[config.mk]
export PLATFORM = asap7
export DESIGN_NAME = mem_port_arbiter_flat
export DESIGN_NICKNAME = d
export VERILOG_FILES = /design/src/rtl/mem_port_arbiter_if.sv /design/src/rtl/mem_port_arbiter.sv /design/src/flat_wrapper.sv
export SDC_FILE = /design/constraint.sdc
export NUM_CORES = 1
export LEC_CHECK = 0
export ABC_AREA = 1
export BUFFER_PORTS_ARGS = -buffer_cell BUFx2_ASAP7_75t_R
export CAP_MARGIN = 20
export CORE_ASPECT_RATIO = 0.9
export CORE_MARGIN = 2
export CORE_UTILIZATION = 48
export CORNER = BC
export CTS_CLUSTER_DIAMETER = 30
export DETAILED_ROUTE_END_ITERATION = 12
export PLACE_DENSITY = 0.79
export SETUP_SLACK_MARGIN = 15.0
export SLEW_MARGIN = 20
export SYNTH_ARGS = -nofsm -noshare
export SYNTH_HDL_FRONTEND = slang
export SYNTH_SLANG_ARGS = --single-unit
[constraint.sdc]
# times in ps, capacitances in fF
create_clock -name clk_i -period 350 [get_ports clk_i]
set_input_delay 52.5 -clock clk_i [delete_from_list [all_inputs] [get_ports clk_i]]
set_output_delay 52.5 -clock clk_i [all_outputs]
set_load 2 [all_outputs]
[src/rtl/mem_port_arbiter_if.sv]
// -----------------------------------------------------------------------------
// mem_port_arbiter_if
// Bundles every handshake and bus signal of the memory port arbiter: the
// instruction-fetch requester, the data (load/store) requester and the shared
// single-ported memory.
//   slave  : arbiter view (requests and memory completion in, acks/memory out)
//   master : environment view (drives requests and memory completion)
// -----------------------------------------------------------------------------
interface mem_port_arbiter_if #(
    parameter int ADDR_W = 32,
    parameter int DATA_W = 32
);
    // fetch requester
    logic              if_req_i;
    logic [ADDR_W-1:0] if_addr_i;
    logic              if_flush_i;
    logic              if_ack_o;
    logic [DATA_W-1:0] if_rdata_o;
    // data requester
    logic              d_req_i;
    logic              d_we_i;
    logic [ADDR_W-1:0] d_addr_i;
    logic [DATA_W-1:0] d_wdata_i;
    logic [3:0]        d_wmask_i;
    logic              d_ack_o;
    logic [DATA_W-1:0] d_rdata_o;
    logic              err_o;
    // memory side
    logic              mem_req_o;
    logic              mem_we_o;
    logic [ADDR_W-1:0] mem_addr_o;
    logic [DATA_W-1:0] mem_wdata_o;
    logic [3:0]        mem_wmask_o;
    logic [DATA_W-1:0] mem_rdata_i;
    logic              mem_ready_i;

    modport slave (
        input  if_req_i, if_addr_i, if_flush_i,
        output if_ack_o, if_rdata_o,
        input  d_req_i, d_we_i, d_addr_i, d_wdata_i, d_wmask_i,
        output d_ack_o, d_rdata_o, err_o,
        output mem_req_o, mem_we_o, mem_addr_o, mem_wdata_o, mem_wmask_o,
        input  mem_rdata_i, mem_ready_i
    );

    modport master (
        output if_req_i, if_addr_i, if_flush_i,
        input  if_ack_o, if_rdata_o,
        output d_req_i, d_we_i, d_addr_i, d_wdata_i, d_wmask_i,
        input  d_ack_o, d_rdata_o, err_o,
        input  mem_req_o, mem_we_o, mem_addr_o, mem_wdata_o, mem_wmask_o,
        output mem_rdata_i, mem_ready_i
    );
endinterface

[src/rtl/mem_port_arbiter.sv]
// -----------------------------------------------------------------------------
// mem_port_arbiter
// Shares one single-ported memory between the instruction-fetch requester
// (read-only) and the data requester (load/store). Accesses are serialised
// through a req/ready memory handshake and completed with one-cycle acks.
// Data has priority over fetch, limited by a streak guard so a waiting fetch
// is never starved; each access can be aborted by a busy-cycle timeout; a
// fetch flush suppresses the ack of the in-flight fetch.
// Ports:
//   clk_i : clock, rising edge
//   rst_i : asynchronous active-high reset
//   bus   : mem_port_arbiter_if.slave (fetch, data and memory handshakes)
// Parameters:
//   ADDR_W, DATA_W : address / data widths
//   MAX_D_STREAK   : consecutive data grants allowed while a fetch waits (1..15)
//   TIMEOUT        : busy cycles before abort, 0 disables (1..255)
// -----------------------------------------------------------------------------
module mem_port_arbiter #(
    parameter int ADDR_W       = 32,
    parameter int DATA_W       = 32,
    parameter int MAX_D_STREAK = 4,
    parameter int TIMEOUT      = 64
) (
    input  logic                clk_i,
    input  logic                rst_i,
    mem_port_arbiter_if.slave   bus
);

    typedef enum logic [1:0] {
        IDLE  = 2'd0,
        IBUSY = 2'd1,
        DBUSY = 2'd2,
        RESP  = 2'd3
    } state_t;

    localparam logic [3:0] STREAK_MAX = 4'(MAX_D_STREAK);
    // The abort fires in the busy cycle where the counter holds TIMEOUT-1,
    // so mem_req_o is high for exactly TIMEOUT cycles.
    localparam logic [7:0] TOUT_LAST  = 8'(TIMEOUT - 1);
    localparam bit         TOUT_EN    = (TIMEOUT != 0);

    state_t            state_r;
    logic [3:0]        streak_r;
    logic [7:0]        tout_cnt_r;
    logic              flush_r;
    logic              owner_d_r;
    logic              if_ack_r;
    logic              d_ack_r;
    logic              err_r;
    logic              mem_req_r;
    logic              mem_we_r;
    logic [ADDR_W-1:0] mem_addr_r;
    logic [DATA_W-1:0] mem_wdata_r;
    logic [3:0]        mem_wmask_r;
    logic [DATA_W-1:0] if_rdata_r;
    logic [DATA_W-1:0] d_rdata_r;

    logic grant_d_s;
    logic grant_i_s;
    logic timeout_hit_s;
    logic resp_flush_s;
    logic fetch_flushed_s;

    // Arbitration decision, timeout detection and flush gating of the ack cycle.
    always_comb begin
        grant_d_s       = 1'b0;
        grant_i_s       = 1'b0;
        timeout_hit_s   = 1'b0;
        resp_flush_s    = 1'b0;
        fetch_flushed_s = flush_r | bus.if_flush_i;
        if (bus.d_req_i && !((streak_r == STREAK_MAX) && bus.if_req_i)) begin
            grant_d_s = 1'b1;
        end else begin
            grant_i_s = bus.if_req_i;
        end
        if (TOUT_EN && (tout_cnt_r == TOUT_LAST)) begin
            timeout_hit_s = 1'b1;
        end else begin
            timeout_hit_s = 1'b0;
        end
        // A flush arriving in the fetch ack cycle still cancels that ack.
        if ((state_r == RESP) && !owner_d_r && bus.if_flush_i) begin
            resp_flush_s = 1'b1;
        end else begin
            resp_flush_s = 1'b0;
        end
    end

    // Arbiter FSM with registered memory-side outputs, acks and read data.
    always_ff @(posedge clk_i or posedge rst_i) begin
        if (rst_i) begin
            state_r     <= IDLE;
            streak_r    <= 4'd0;
            tout_cnt_r  <= 8'd0;
            flush_r     <= 1'b0;
            owner_d_r   <= 1'b0;
            if_ack_r    <= 1'b0;
            d_ack_r     <= 1'b0;
            err_r       <= 1'b0;
            mem_req_r   <= 1'b0;
            mem_we_r    <= 1'b0;
            mem_addr_r  <= '0;
            mem_wdata_r <= '0;
            mem_wmask_r <= 4'd0;
            if_rdata_r  <= '0;
            d_rdata_r   <= '0;
        end else begin
            case (state_r)
                IDLE: begin
                    flush_r <= 1'b0;
                    if (grant_d_s) begin
                        state_r     <= DBUSY;
                        owner_d_r   <= 1'b1;
                        mem_req_r   <= 1'b1;
                        mem_we_r    <= bus.d_we_i;
                        mem_addr_r  <= bus.d_addr_i;
                        mem_wdata_r <= bus.d_wdata_i;
                        mem_wmask_r <= bus.d_wmask_i;
                        tout_cnt_r  <= 8'd0;
                        // The streak only counts data grants that overtook a waiting fetch.
                        streak_r    <= bus.if_req_i ? (streak_r + 4'd1) : 4'd0;
                    end else if (grant_i_s) begin
                        state_r     <= IBUSY;
                        owner_d_r   <= 1'b0;
                        mem_req_r   <= 1'b1;
                        mem_we_r    <= 1'b0;
                        mem_addr_r  <= bus.if_addr_i;
                        mem_wdata_r <= '0;
                        mem_wmask_r <= 4'd0;
                        tout_cnt_r  <= 8'd0;
                        streak_r    <= 4'd0;
                    end else begin
                        state_r <= IDLE;
                    end
                end
                IBUSY, DBUSY: begin
                    if ((state_r == IBUSY) && bus.if_flush_i) begin
                        flush_r <= 1'b1;
                    end else begin
                        flush_r <= flush_r;
                    end
                    if (bus.mem_ready_i) begin
                        state_r   <= RESP;
                        mem_req_r <= 1'b0;
                        err_r     <= 1'b0;
                        if (owner_d_r) begin
                            d_rdata_r <= bus.mem_rdata_i;
                            d_ack_r   <= 1'b1;
                        end else begin
                            if_rdata_r <= bus.mem_rdata_i;
                            if_ack_r   <= ~fetch_flushed_s;
                        end
                    end else if (timeout_hit_s) begin
                        state_r   <= RESP;
                        mem_req_r <= 1'b0;
                        err_r     <= 1'b1;
                        if (owner_d_r) begin
                            d_rdata_r <= '0;
                            d_ack_r   <= 1'b1;
                        end else begin
                            if_rdata_r <= '0;
                            if_ack_r   <= ~fetch_flushed_s;
                        end
                    end else begin
                        tout_cnt_r <= tout_cnt_r + 8'd1;
                    end
                end
                RESP: begin
                    // Requests are deliberately not sampled here.
                    state_r  <= IDLE;
                    if_ack_r <= 1'b0;
                    d_ack_r  <= 1'b0;
                    err_r    <= 1'b0;
                    flush_r  <= 1'b0;
                end
                default: begin
                    state_r   <= IDLE;
                    if_ack_r  <= 1'b0;
                    d_ack_r   <= 1'b0;
                    err_r     <= 1'b0;
                    flush_r   <= 1'b0;
                    mem_req_r <= 1'b0;
                end
            endcase
        end
    end

    assign bus.mem_req_o   = mem_req_r;
    assign bus.mem_we_o    = mem_we_r;
    assign bus.mem_addr_o  = mem_addr_r;
    assign bus.mem_wdata_o = mem_wdata_r;
    assign bus.mem_wmask_o = mem_wmask_r;
    assign bus.if_rdata_o  = if_rdata_r;
    assign bus.d_rdata_o   = d_rdata_r;
    assign bus.d_ack_o     = d_ack_r;
    assign bus.if_ack_o    = if_ack_r & ~resp_flush_s;
    assign bus.err_o       = err_r & ~resp_flush_s;

endmodule

[src/flat_wrapper.sv]
// flat-port wrapper written by rule: the top's interface ports become plain ports
module mem_port_arbiter_flat 
#(
    parameter int ADDR_W       = 32,
    parameter int DATA_W       = 32,
    parameter int MAX_D_STREAK = 4,
    parameter int TIMEOUT      = 64
)
  (clk_i, rst_i, bus_if_req_i, bus_if_addr_i, bus_if_flush_i, bus_if_ack_o, bus_if_rdata_o, bus_d_req_i, bus_d_we_i, bus_d_addr_i, bus_d_wdata_i, bus_d_wmask_i, bus_d_ack_o, bus_d_rdata_o, bus_err_o, bus_mem_req_o, bus_mem_we_o, bus_mem_addr_o, bus_mem_wdata_o, bus_mem_wmask_o, bus_mem_rdata_i, bus_mem_ready_i);
  mem_port_arbiter_if #(.ADDR_W(ADDR_W), .DATA_W(DATA_W)) bus_i ();
  input  logic clk_i;
  input  logic rst_i;
  input wire logic [$bits(bus_i.if_req_i)-1:0] bus_if_req_i;
  input wire logic [$bits(bus_i.if_addr_i)-1:0] bus_if_addr_i;
  input wire logic [$bits(bus_i.if_flush_i)-1:0] bus_if_flush_i;
  output wire logic [$bits(bus_i.if_ack_o)-1:0] bus_if_ack_o;
  output wire logic [$bits(bus_i.if_rdata_o)-1:0] bus_if_rdata_o;
  input wire logic [$bits(bus_i.d_req_i)-1:0] bus_d_req_i;
  input wire logic [$bits(bus_i.d_we_i)-1:0] bus_d_we_i;
  input wire logic [$bits(bus_i.d_addr_i)-1:0] bus_d_addr_i;
  input wire logic [$bits(bus_i.d_wdata_i)-1:0] bus_d_wdata_i;
  input wire logic [$bits(bus_i.d_wmask_i)-1:0] bus_d_wmask_i;
  output wire logic [$bits(bus_i.d_ack_o)-1:0] bus_d_ack_o;
  output wire logic [$bits(bus_i.d_rdata_o)-1:0] bus_d_rdata_o;
  output wire logic [$bits(bus_i.err_o)-1:0] bus_err_o;
  output wire logic [$bits(bus_i.mem_req_o)-1:0] bus_mem_req_o;
  output wire logic [$bits(bus_i.mem_we_o)-1:0] bus_mem_we_o;
  output wire logic [$bits(bus_i.mem_addr_o)-1:0] bus_mem_addr_o;
  output wire logic [$bits(bus_i.mem_wdata_o)-1:0] bus_mem_wdata_o;
  output wire logic [$bits(bus_i.mem_wmask_o)-1:0] bus_mem_wmask_o;
  input wire logic [$bits(bus_i.mem_rdata_i)-1:0] bus_mem_rdata_i;
  input wire logic [$bits(bus_i.mem_ready_i)-1:0] bus_mem_ready_i;
  assign bus_i.if_req_i = bus_if_req_i;
  assign bus_i.if_addr_i = bus_if_addr_i;
  assign bus_i.if_flush_i = bus_if_flush_i;
  assign bus_if_ack_o = bus_i.if_ack_o;
  assign bus_if_rdata_o = bus_i.if_rdata_o;
  assign bus_i.d_req_i = bus_d_req_i;
  assign bus_i.d_we_i = bus_d_we_i;
  assign bus_i.d_addr_i = bus_d_addr_i;
  assign bus_i.d_wdata_i = bus_d_wdata_i;
  assign bus_i.d_wmask_i = bus_d_wmask_i;
  assign bus_d_ack_o = bus_i.d_ack_o;
  assign bus_d_rdata_o = bus_i.d_rdata_o;
  assign bus_err_o = bus_i.err_o;
  assign bus_mem_req_o = bus_i.mem_req_o;
  assign bus_mem_we_o = bus_i.mem_we_o;
  assign bus_mem_addr_o = bus_i.mem_addr_o;
  assign bus_mem_wdata_o = bus_i.mem_wdata_o;
  assign bus_mem_wmask_o = bus_i.mem_wmask_o;
  assign bus_i.mem_rdata_i = bus_mem_rdata_i;
  assign bus_i.mem_ready_i = bus_mem_ready_i;
  mem_port_arbiter #(.ADDR_W(ADDR_W), .DATA_W(DATA_W), .MAX_D_STREAK(MAX_D_STREAK), .TIMEOUT(TIMEOUT)) u_core (.clk_i(clk_i), .rst_i(rst_i), .bus(bus_i));
endmodule
==> impl_metrics.toml, run 1 <==
[timing]
hold_violations = 0
min_period_over_period_pct = 75.3
rsz0062_at_grt = "no"
min_period_ps = 263
maxSlewViolCount = 0
timing.fmax_mhz = 3800
setup_tns_ps = 0
fin_skew_ps = 3.80
setup_viol = 0
worstMarginPinSlew_ps = 177
timing.final.ws_setup_ps = 86.5
hold_slack_ps = 3.30
slew_headroom_pct = 44.8

[synthesis]
synth_flop_cell = "DFFASRHQNx1"
avgSynthCellArea_um2 = 0.142
yosys_warnings = 1
ys_seq_elements = 153
synthDistinctLibCells = 25
synthCells = 822
seq_area_frac_synth_pct = 49.8
ys_async_sr_fraction_pct = 100
syn_area_um2 = 116

[clock_network]
cts-root-buf = "BUFx4"
clk_latency_ps = 62
cts.repair.resized = 0
htree_levels = 4
cts_buffers = 17
cts.clk_slew.worst_paths_ps = 14
postCtsSetupRepairBufs = 0
cts_sinks = 153
cts_buffer_depth = 2
cts_tree = "built"
postCtsHoldBufs = 69

[route]
drt_iter0_markers = 156
post_drt_via_cell_ratio = 6.36
final_antenna_net_count = 0
wl_m4_um = 478
routed-wl-m3_mm = 1.24
num_vias = 9055
firstDrtPassIters = 4
wl_m2_mm = 1.02
drc_errors = 0
wirelength_mm = 2.94
wl_per_cell_um = 2.06

[setup_path]
crit_arrival_ps = 211
max_stage_delay_ps = 45
cp-start-kind = "flop"
crit_path_cell_trace = "BUFx3 -> AND3x1 -> NOR2x1 -> BUFx2"
cp_max_fo = 35
worstSetupPathType = "reg -> out"
crit_required_ps = 298
slowest_stage = "DFFASRHQNx1"
cp-end-kind = "output pin"

[layout]
fin_nets = 1442
final_util_pct = 64.4
drive_gt1_share_pct = 34.1
design_area_um2 = 154
diodes = 0
final_cell_mix = "350 x BUFx2, 222 x INVx1, 153 x DFFASRHQNx1, 153 x TIEHIx1, 105 x OAI21x1"
area_growth_pct = 32.0
layout_commonest_cell = "BUFx2"

[floorplanning]
num_rows = 54
io_pins = 276
core_region_area_um2 = 239
chipHeight_um = 18.8
initial_utilization_pct = 48.8
die_w_um = 20.4
die_area_um2 = 383

[power]
power_leakage_nw = 66.4
powerDensity_nw_per_um2 = 24000
ir_worst_vdd_mv = 12.2

[global_routing]
grt_pass1_wl_mm = 4.53
track_usage_pct = 9.17
grt_pass1_vias = 8458
grt_overflow_total = 0
grt_max_degree = 68

[job]
cap_violations = 0

[place]
io_buffers = 275
postPlaceCellArea_um2 = 143
gp_congestion = 0.554
dp_hpwl_mm = 2.17
dpl_worst_slack_ps = 104

[worst_hold_path]
hold_class = "in -> reg"

[run_status]
outcome = "finished clean"
cells in the mapped netlist (2+ instances only):
| cell | count | share of area [%] |
|---|---|---|
| OA21x2 | 4 | 0.35 |
| AND3x1 | 6 | 0.45 |
| AO21x1 | 8 | 0.60 |
| DFFASRHQNx1 | 153 | 50 |
| NAND2x1 | 20 | 1.5 |
| BUFx3 | 4 | 0.30 |
| AOI21x1 | 71 | 7.1 |
| OR4x1 | 65 | 5.7 |
| NAND3x1 | 2 | 0.28 |
| INVx2 | 3 | 0.15 |
| AND2x2 | 34 | 2.6 |
| OAI21x1 | 105 | 11 |
| BUFx12f | 6 | 1.4 |
| XOR2x2 | 3 | 0.41 |
| OAI22x1 | 39 | 4.9 |
| NOR2x1 | 21 | 1.6 |
| BUFx2 | 42 | 2.6 |
| INVx1 | 224 | 8.4 |
| NOR2x2 | 5 | 0.63 |
| NAND2x2 | 2 | 0.25 |
metal layers:
metal / share of wire [%] / vias up / global-route usage (%)
M1: - / 3413 / -
M2: 35 / 4810 / 20.4
M3: 42 / 665 / 16.0
M4: 16 / 167 / 5.96
M5: 6.5 / 0 / 3.33
M6: 0 / 0 / 0
M7: 0 / - / 0
kinds of logic after synthesis:
group | synth area share (%)
flops | 49.8
other cells | 0.0376
simple gates | 13.3
xor+xnor | 0.413
buf+inv | 12.8
compound gates | 23.6
sequential cells by signal, indices dropped and copies added (netlist names):
signal and count:
u_core.bus.d_ack_o 1, u_core.bus.d_rdata_o 32, u_core.bus.if_rdata_o 32, u_core.bus.mem_addr_o 32, u_core.bus.mem_req_o 1, u_core.bus.mem_wdata_o 32, u_core.bus.mem_we_o 1, u_core.bus.mem_wmask_o 4
u_core.err_r 1, u_core.flush_r 1, u_core.if_ack_r 1, u_core.owner_d_r 1, u_core.state_r 2, u_core.streak_r 4, u_core.tout_cnt_r 8
critical path: cells and delay by family (launching register included):
kind,cells,cell delay (ps)
flops,1,45
buf+inv,2,58
simple gates,2,42
power breakdown:
part / switching [W] / internal [W] / leakage [nW] / total [W]
combinational: 0.00101 / 0.000744 / 44.4 / 0.00176
sequential: 0.000241 / 0.00108 / 17.5 / 0.00132
clock: 0.000291 / 0.000320 / 4.50 / 0.000611
per-stage QoR:
| step | power, W | std cells |
|---|---|---|
| 2_1_floorplan | 0.00262 | 974 |
| 3_3_place_gp | 0.00305 | 1318 |
| 3_5_place_dp | 0.00307 | 1318 |
| 4_1_cts | 0.00370 | 1419 |
| 5_1_grt | 0.00382 | 1424 |
| 6_report | 0.00369 | 1424 |
path summary, 6_finish.rpt:
path / slack, ps / to / from / depth (start not counted)
worst max-delay path: 87 / bus_if_ack_o / u_core.owner_d_r / 4
worst min-delay path: 3 / u_core.bus.mem_addr_o[28] / bus_d_addr_i[28] / 3
worst max register to register: 100 / u_core.bus.d_rdata_o[24] / u_core.tout_cnt_r[0] / 6
worst min register to register: 38 / u_core.bus.if_rdata_o[25] / u_core.bus.if_rdata_o[25] / 1
max in group asynchronous: 226 / u_core.bus.if_rdata_o[28] / rst_i / 3
min in group asynchronous: 15 / u_core.bus.mem_wdata_o[18] / rst_i / 2
final cells by class:
| type | count | area [µm²] |
|---|---|---|
| fill | 1271 | 84.9 |
| sequential | 153 | 58.0 |
| multi-input combinational | 389 | 43.4 |
| timing repair buffer | 362 | 26.8 |
| inverter | 227 | 10.0 |
| tie | 153 | 6.69 |
| clock buffer | 19 | 3.67 |
| tap | 108 | 3.15 |
| clock inverter | 13 | 1.92 |
No activity file was read; power rests on OpenSTA's default activity.
==> run 2, diff against run 1 <==
--- a/config.mk
+++ b/config.mk
@@ -10,11 +10,11 @@
 export CAP_MARGIN = 20
 export CORE_ASPECT_RATIO = 0.9
 export CORE_MARGIN = 2
-export CORE_UTILIZATION = 48
+export CORE_UTILIZATION = 50
 export CORNER = BC
 export CTS_CLUSTER_DIAMETER = 30
 export DETAILED_ROUTE_END_ITERATION = 12
-export PLACE_DENSITY = 0.79
+export PLACE_DENSITY = 0.78
 export SETUP_SLACK_MARGIN = 15.0
 export SLEW_MARGIN = 20
 export SYNTH_ARGS = -nofsm -noshare
==> constraint.sdc (replaced) <==
# times in ps, capacitances in fF
create_clock -name clk_i -period 265 [get_ports clk_i]
set_input_delay 39.75 -clock clk_i [delete_from_list [all_inputs] [get_ports clk_i]]
set_output_delay 39.75 -clock clk_i [all_outputs]
set_load 2 [all_outputs]
==> impl_metrics.toml, run 2 (synthesized netlist as in run 1, its figures left out) <==
[floorplanning]
core_region_area_um2 = 229
die_w_um = 20.1
num_rows = 53
io_pins = 276
initial_utilization_pct = 50.9
chipHeight_um = 18.5
die_area_um2 = 371

[setup_path]
cp_max_fo = 7
cp-end-kind = "output pin"
crit_family = "simple AND/OR/NAND/NOR gates"
reg2reg_depth = 6
cp_num_buf_inv = 1
slowest_stage = "DFFASRHQNx1"
cp-start-kind = "flop"
reg2reg_from = "u_core.state_r[1]"
worstSetupPathType = "reg -> out"
max_stage_delay_ps = 55
r2r_setup_slack_ps = 30
crit_required_ps = 225
crit_path_cell_trace = "NOR2x2 -> AND3x1 -> NOR2x1 -> BUFx2"
crit_arrival_ps = 198
timing.rr.end = "u_core.bus.mem_addr_o[1]"

[route]
wirelength_mm = 3.15
firstDrtPassIters = 3
drt_iter0_markers = 304
wl_per_cell_um = 2.02
post_drt_via_cell_ratio = 6.28
drc_errors = 0
final_antenna_net_count = 0
num_vias = 9805

[timing]
min_period_over_period_pct = 89.7
rsz0062_at_grt = "no"
setup_tns_ps = 0
timing.final.ws_setup_ps = 27.4
fin_skew_ps = 4.03
slew_headroom_pct = 60.0
setup_viol = 0
worstMarginPinSlew_ps = 128
maxSlewViolCount = 0
hold_violations = 0
timing.fmax_mhz = 4210
min_period_ps = 238

[clock_network]
cts.repair.resized = 0
cts_buffers = 17
htree_levels = 4
cts.clk_slew.worst_paths_ps = 13
clk_latency_ps = 63
cts_buffer_depth = 2
cts_sinks = 153
cts-root-buf = "BUFx4"
cts_tree = "built"

[global_routing]
grt_pass1_vias = 9143
track_usage_pct = 10.1
grt_overflow_total = 0
grt_pass1_wl_mm = 4.90
grt_max_degree = 67

[layout]
final_cell_mix = "482 x BUFx2, 222 x INVx1, 153 x DFFASRHQNx1, 153 x TIEHIx1, 105 x OAI21x1"
layout_commonest_cell = "BUFx2"
fin_nets = 1581
drive_gt1_share_pct = 40.4
diodes = 0
area_growth_pct = 41.4

[place]
io_buffers = 275
gp_congestion = 0.574
dp_hpwl_mm = 2.17
dpl_worst_slack_ps = 35.8

[worst_hold_path]
hold_class = "in -> reg"
holdCritStartpoint = "bus_mem_rdata_i[25]"
hold_path_end = "u_core.bus.d_rdata_o[25]"
min_path_cells = 4

[power]
ir_worst_vdd_mv = 12.2
power_leakage_nw = 74.0
powerDensity_nw_per_um2 = 31000

[run_status]
outcome = "finished clean"

[job]
cap_violations = 0
## run 2: changes by cell type in the layout (fill, tap and decap cells not counted), sizes merged
cell,before,now
INV,237,236
BUF,381,521
## run 2: power by group
part | internal (W) | total (W) | switching, W
clock network | 0.000447 | 0.000836 | 0.000389
registers | 0.00143 | 0.00175 | 0.000321
logic | 0.00112 | 0.00252 | 0.00140
## run 2: layer usage
| metal | global-route usage, % | up-vias | routed length [µm] |
|---|---|---|---|
| M3 | 19.0 | 785 | 1470 |
| M4 | 6.38 | 153 | 506 |
| M5 | 2.80 | 0 | 140 |
| M6 | 0 | 0 | 0 |
| M7 | 0 | - | 0 |
| M1 | - | 3691 | - |
| M2 | 21.5 | 5176 | 1040 |
## run 2: cell type report
class                           instances  area, µm²
Clock inverter                         12       1.88
Clock buffer                           20       3.91
Tie cell                              153       6.69
Inverter                              227       10.0
Sequential cell                       153       58.0
Tap cell                              106       3.09
Timing Repair Buffer                  501       37.6
Fill cell                            1131       64.1
Multi-Input combinational cell        389       43.4
## run 2: worst max-delay path by stage
| stage | from | to | slack [ps] | depth (start not counted) |
|---|---|---|---|---|
| after detailed placement | u_core.tout_cnt_r[0] | u_core.bus.if_rdata_o[7] | 36 | 7 |
| after floorplan | u_core.tout_cnt_r[0] | u_core.bus.if_rdata_o[0] | 66 | 7 |
| after global routing | u_core.state_r[1] | bus_err_o | 19 | 4 |
| final | u_core.state_r[1] | bus_err_o | 27 | 4 |
| after global placement | u_core.tout_cnt_r[0] | u_core.bus.if_rdata_o[0] | 39 | 7 |
| after CTS | u_core.state_r[1] | bus_err_o | 26 | 4 |
## run 2: through the flow
| step | util, % | hold WS, ps | total power (W) | cell area [µm²] | std cells |
|---|---|---|---|---|---|
| after floorplan | - | 36.9 | 0.00346 | 123 | 974 |
| after global placement | 62.9 | 37.7 | 0.00406 | 144 | 1323 |
| after detailed placement | 62.9 | 38.0 | 0.00408 | 144 | 1323 |
| after CTS | 71.7 | 0.0437 | 0.00509 | 164 | 1551 |
| after global routing | 72.0 | -0.605 | 0.00528 | 165 | 1561 |
| final | 72.0 | 1.15 | 0.00511 | 165 | 1561 |
## run 2: timing repair
action | 4_1_cts | 5_1_grt
hold endpoints to repair | 126 | 12
hold buffers | 196 | 10
setup buffers | 0 | 0
## run 2: worst register-to-register path, delay by kind of cell (launching register included)
| family | cells | stage delay [ps] |
|---|---|---|
| buffers and inverters | 2 | 43 |
| and+or+nand+nor | 2 | 93 |
| AOI/OAI and AO/OA | 2 | 32 |
| DFF | 1 | 55 |
==> run 3, diff against run 2 <==
--- a/config.mk
+++ b/config.mk
@@ -6,7 +6,7 @@
 export NUM_CORES = 1
 export LEC_CHECK = 0
 export ABC_AREA = 1
-export BUFFER_PORTS_ARGS = -buffer_cell BUFx2_ASAP7_75t_R
+export BUFFER_PORTS_ARGS = -buffer_cell BUFx4_ASAP7_75t_R
 export CAP_MARGIN = 20
 export CORE_ASPECT_RATIO = 0.9
 export CORE_MARGIN = 2
==> impl_metrics.toml, run 3 (synthesized netlist as in run 1, its figures left out) <==
[timing]
hold_slack_ps = 3.51
worstMarginPinSlew_ps = 140
min_period_over_period_pct = 91.3
timing.fmax_mhz = 4140
fin_skew_ps = 3.81
hold_violations = 0
rsz0062_at_grt = "no"
min_period_ps = 242
slew_headroom_pct = 56.4
maxSlewViolCount = 0
setup_tns_ps = 0
setup_viol = 0

[clock_network]
cts.clk_slew.worst_paths_ps = 15
cts_buffers = 17
cts_tree = "built"
clk_latency_ps = 62
cts-root-buf = "BUFx4"
cts_sinks = 153
cts_buffer_depth = 2
postCtsHoldBufs = 102
postCtsSetupRepairBufs = 0
htree_levels = 4
cts.repair.resized = 0

[layout]
fin_nets = 1478
area_growth_pct = 41.1
diodes = 0
final_cell_mix = "276 x BUFx4, 222 x INVx1, 153 x DFFASRHQNx1, 153 x TIEHIx1, 105 x OAI21x1"
layout_commonest_cell = "BUFx4"
final_util_pct = 71.8
drive_gt1_share_pct = 35.9

[global_routing]
track_usage_pct = 9.67
m4_usage_pct = 6.67
grt_overflow_total = 0
busiest_layer = "M2"
grt_max_degree = 69
grt_pass1_vias = 8677
grt_use_m3_pct = 17.8
use_m2_pct = 20.1
grt_pass1_wl_mm = 4.67

[route]
firstDrtPassIters = 4
final_antenna_net_count = 0
drt_iter0_markers = 168
post_drt_via_cell_ratio = 6.32
num_vias = 9211
wirelength_mm = 3.00
drc_errors = 0
wl_per_cell_um = 2.06

[setup_path]
crit_required_ps = 312
crit_arrival_ps = 289
cp_max_fo = 48
worstSetupPathType = "reg -> reg"
cp-end-kind = "flop"
reg2reg_depth = 6
cp-start-kind = "flop"

[floorplanning]
initial_utilization_pct = 50.9
die_area_um2 = 371
core_region_area_um2 = 229
die_w_um = 20.1
io_pins = 276
num_rows = 53
chipHeight_um = 18.5

[worst_hold_path]
min_path_cells = 4
hold_class = "in -> reg"

[place]
io_buffers = 275
gp_congestion = 0.567
dp_hpwl_mm = 2.26

[power]
power_leakage_nw = 77.4
ir_worst_vdd_mv = 11.2
powerDensity_nw_per_um2 = 32100

[run_status]
outcome = "finished clean"

[job]
cap_violations = 0
[run 3: through the flow]
step           instances  instance area (µm²)  setup slack, ps  total power, W
3_3_place_gp        1323                  152             43.9         0.00431
2_1_floorplan        974                  123             65.8         0.00346
6_report            1458                  164             23.2         0.00527
4_1_cts             1457                  164             22.3         0.00529
5_1_grt             1458                  164             15.4         0.00546
3_5_place_dp        1323                  152             39.6         0.00434
[run 3: area by class of cell]
cell class,count,area (µm²)
Fill cell,1193,64.5
Sequential cell,153,58.0
Multi-Input combinational cell,389,43.4
Timing Repair Buffer,398,37.8
Inverter,227,10.0
Tie cell,153,6.69
Clock buffer,21,3.97
Tap cell,106,3.09
Clock inverter,11,1.25
[run 3: final timing paths]
path | start | end | slack (ps)
max in group asynchronous | rst_i | u_core.bus.if_rdata_o[8] | 178
hold / removal | bus_d_wdata_i[6] | u_core.bus.mem_wdata_o[6] | 4
setup / recovery | u_core.state_r[1] | u_core.bus.mem_addr_o[20] | 23
setup reg to reg | u_core.state_r[1] | u_core.bus.mem_addr_o[20] | 23
hold reg to reg | u_core.bus.if_rdata_o[23] | u_core.bus.if_rdata_o[23] | 38
min in group asynchronous | rst_i | u_core.bus.mem_wdata_o[2] | 11
[run 3: critical path, stage by stage (launching register included)]
cell         delay (ps)
DFFASRHQNx1          55
AND2x4               25
OAI21x1              31
BUFx6f               32
AND2x2               34
AOI21x1               9
BUFx2                14
[run 3: power breakdown]
group,internal [W],switching [W]
Clock,0.000439,0.000369
Sequential,0.00143,0.000317
Combinational,0.00135,0.00137
Total,0.00321,0.00206
[run 3: layer usage]
layer / share of wire [%] / wire length [µm] / vias to the layer above
M5: 5.1 / 152 / 4
M6: 0 / 0 / 4
M1: - / - / 3485
M3: 45 / 1340 / 689
M2: 33 / 1000 / 4882
M4: 17 / 503 / 147
M7: 0 / 0 / -
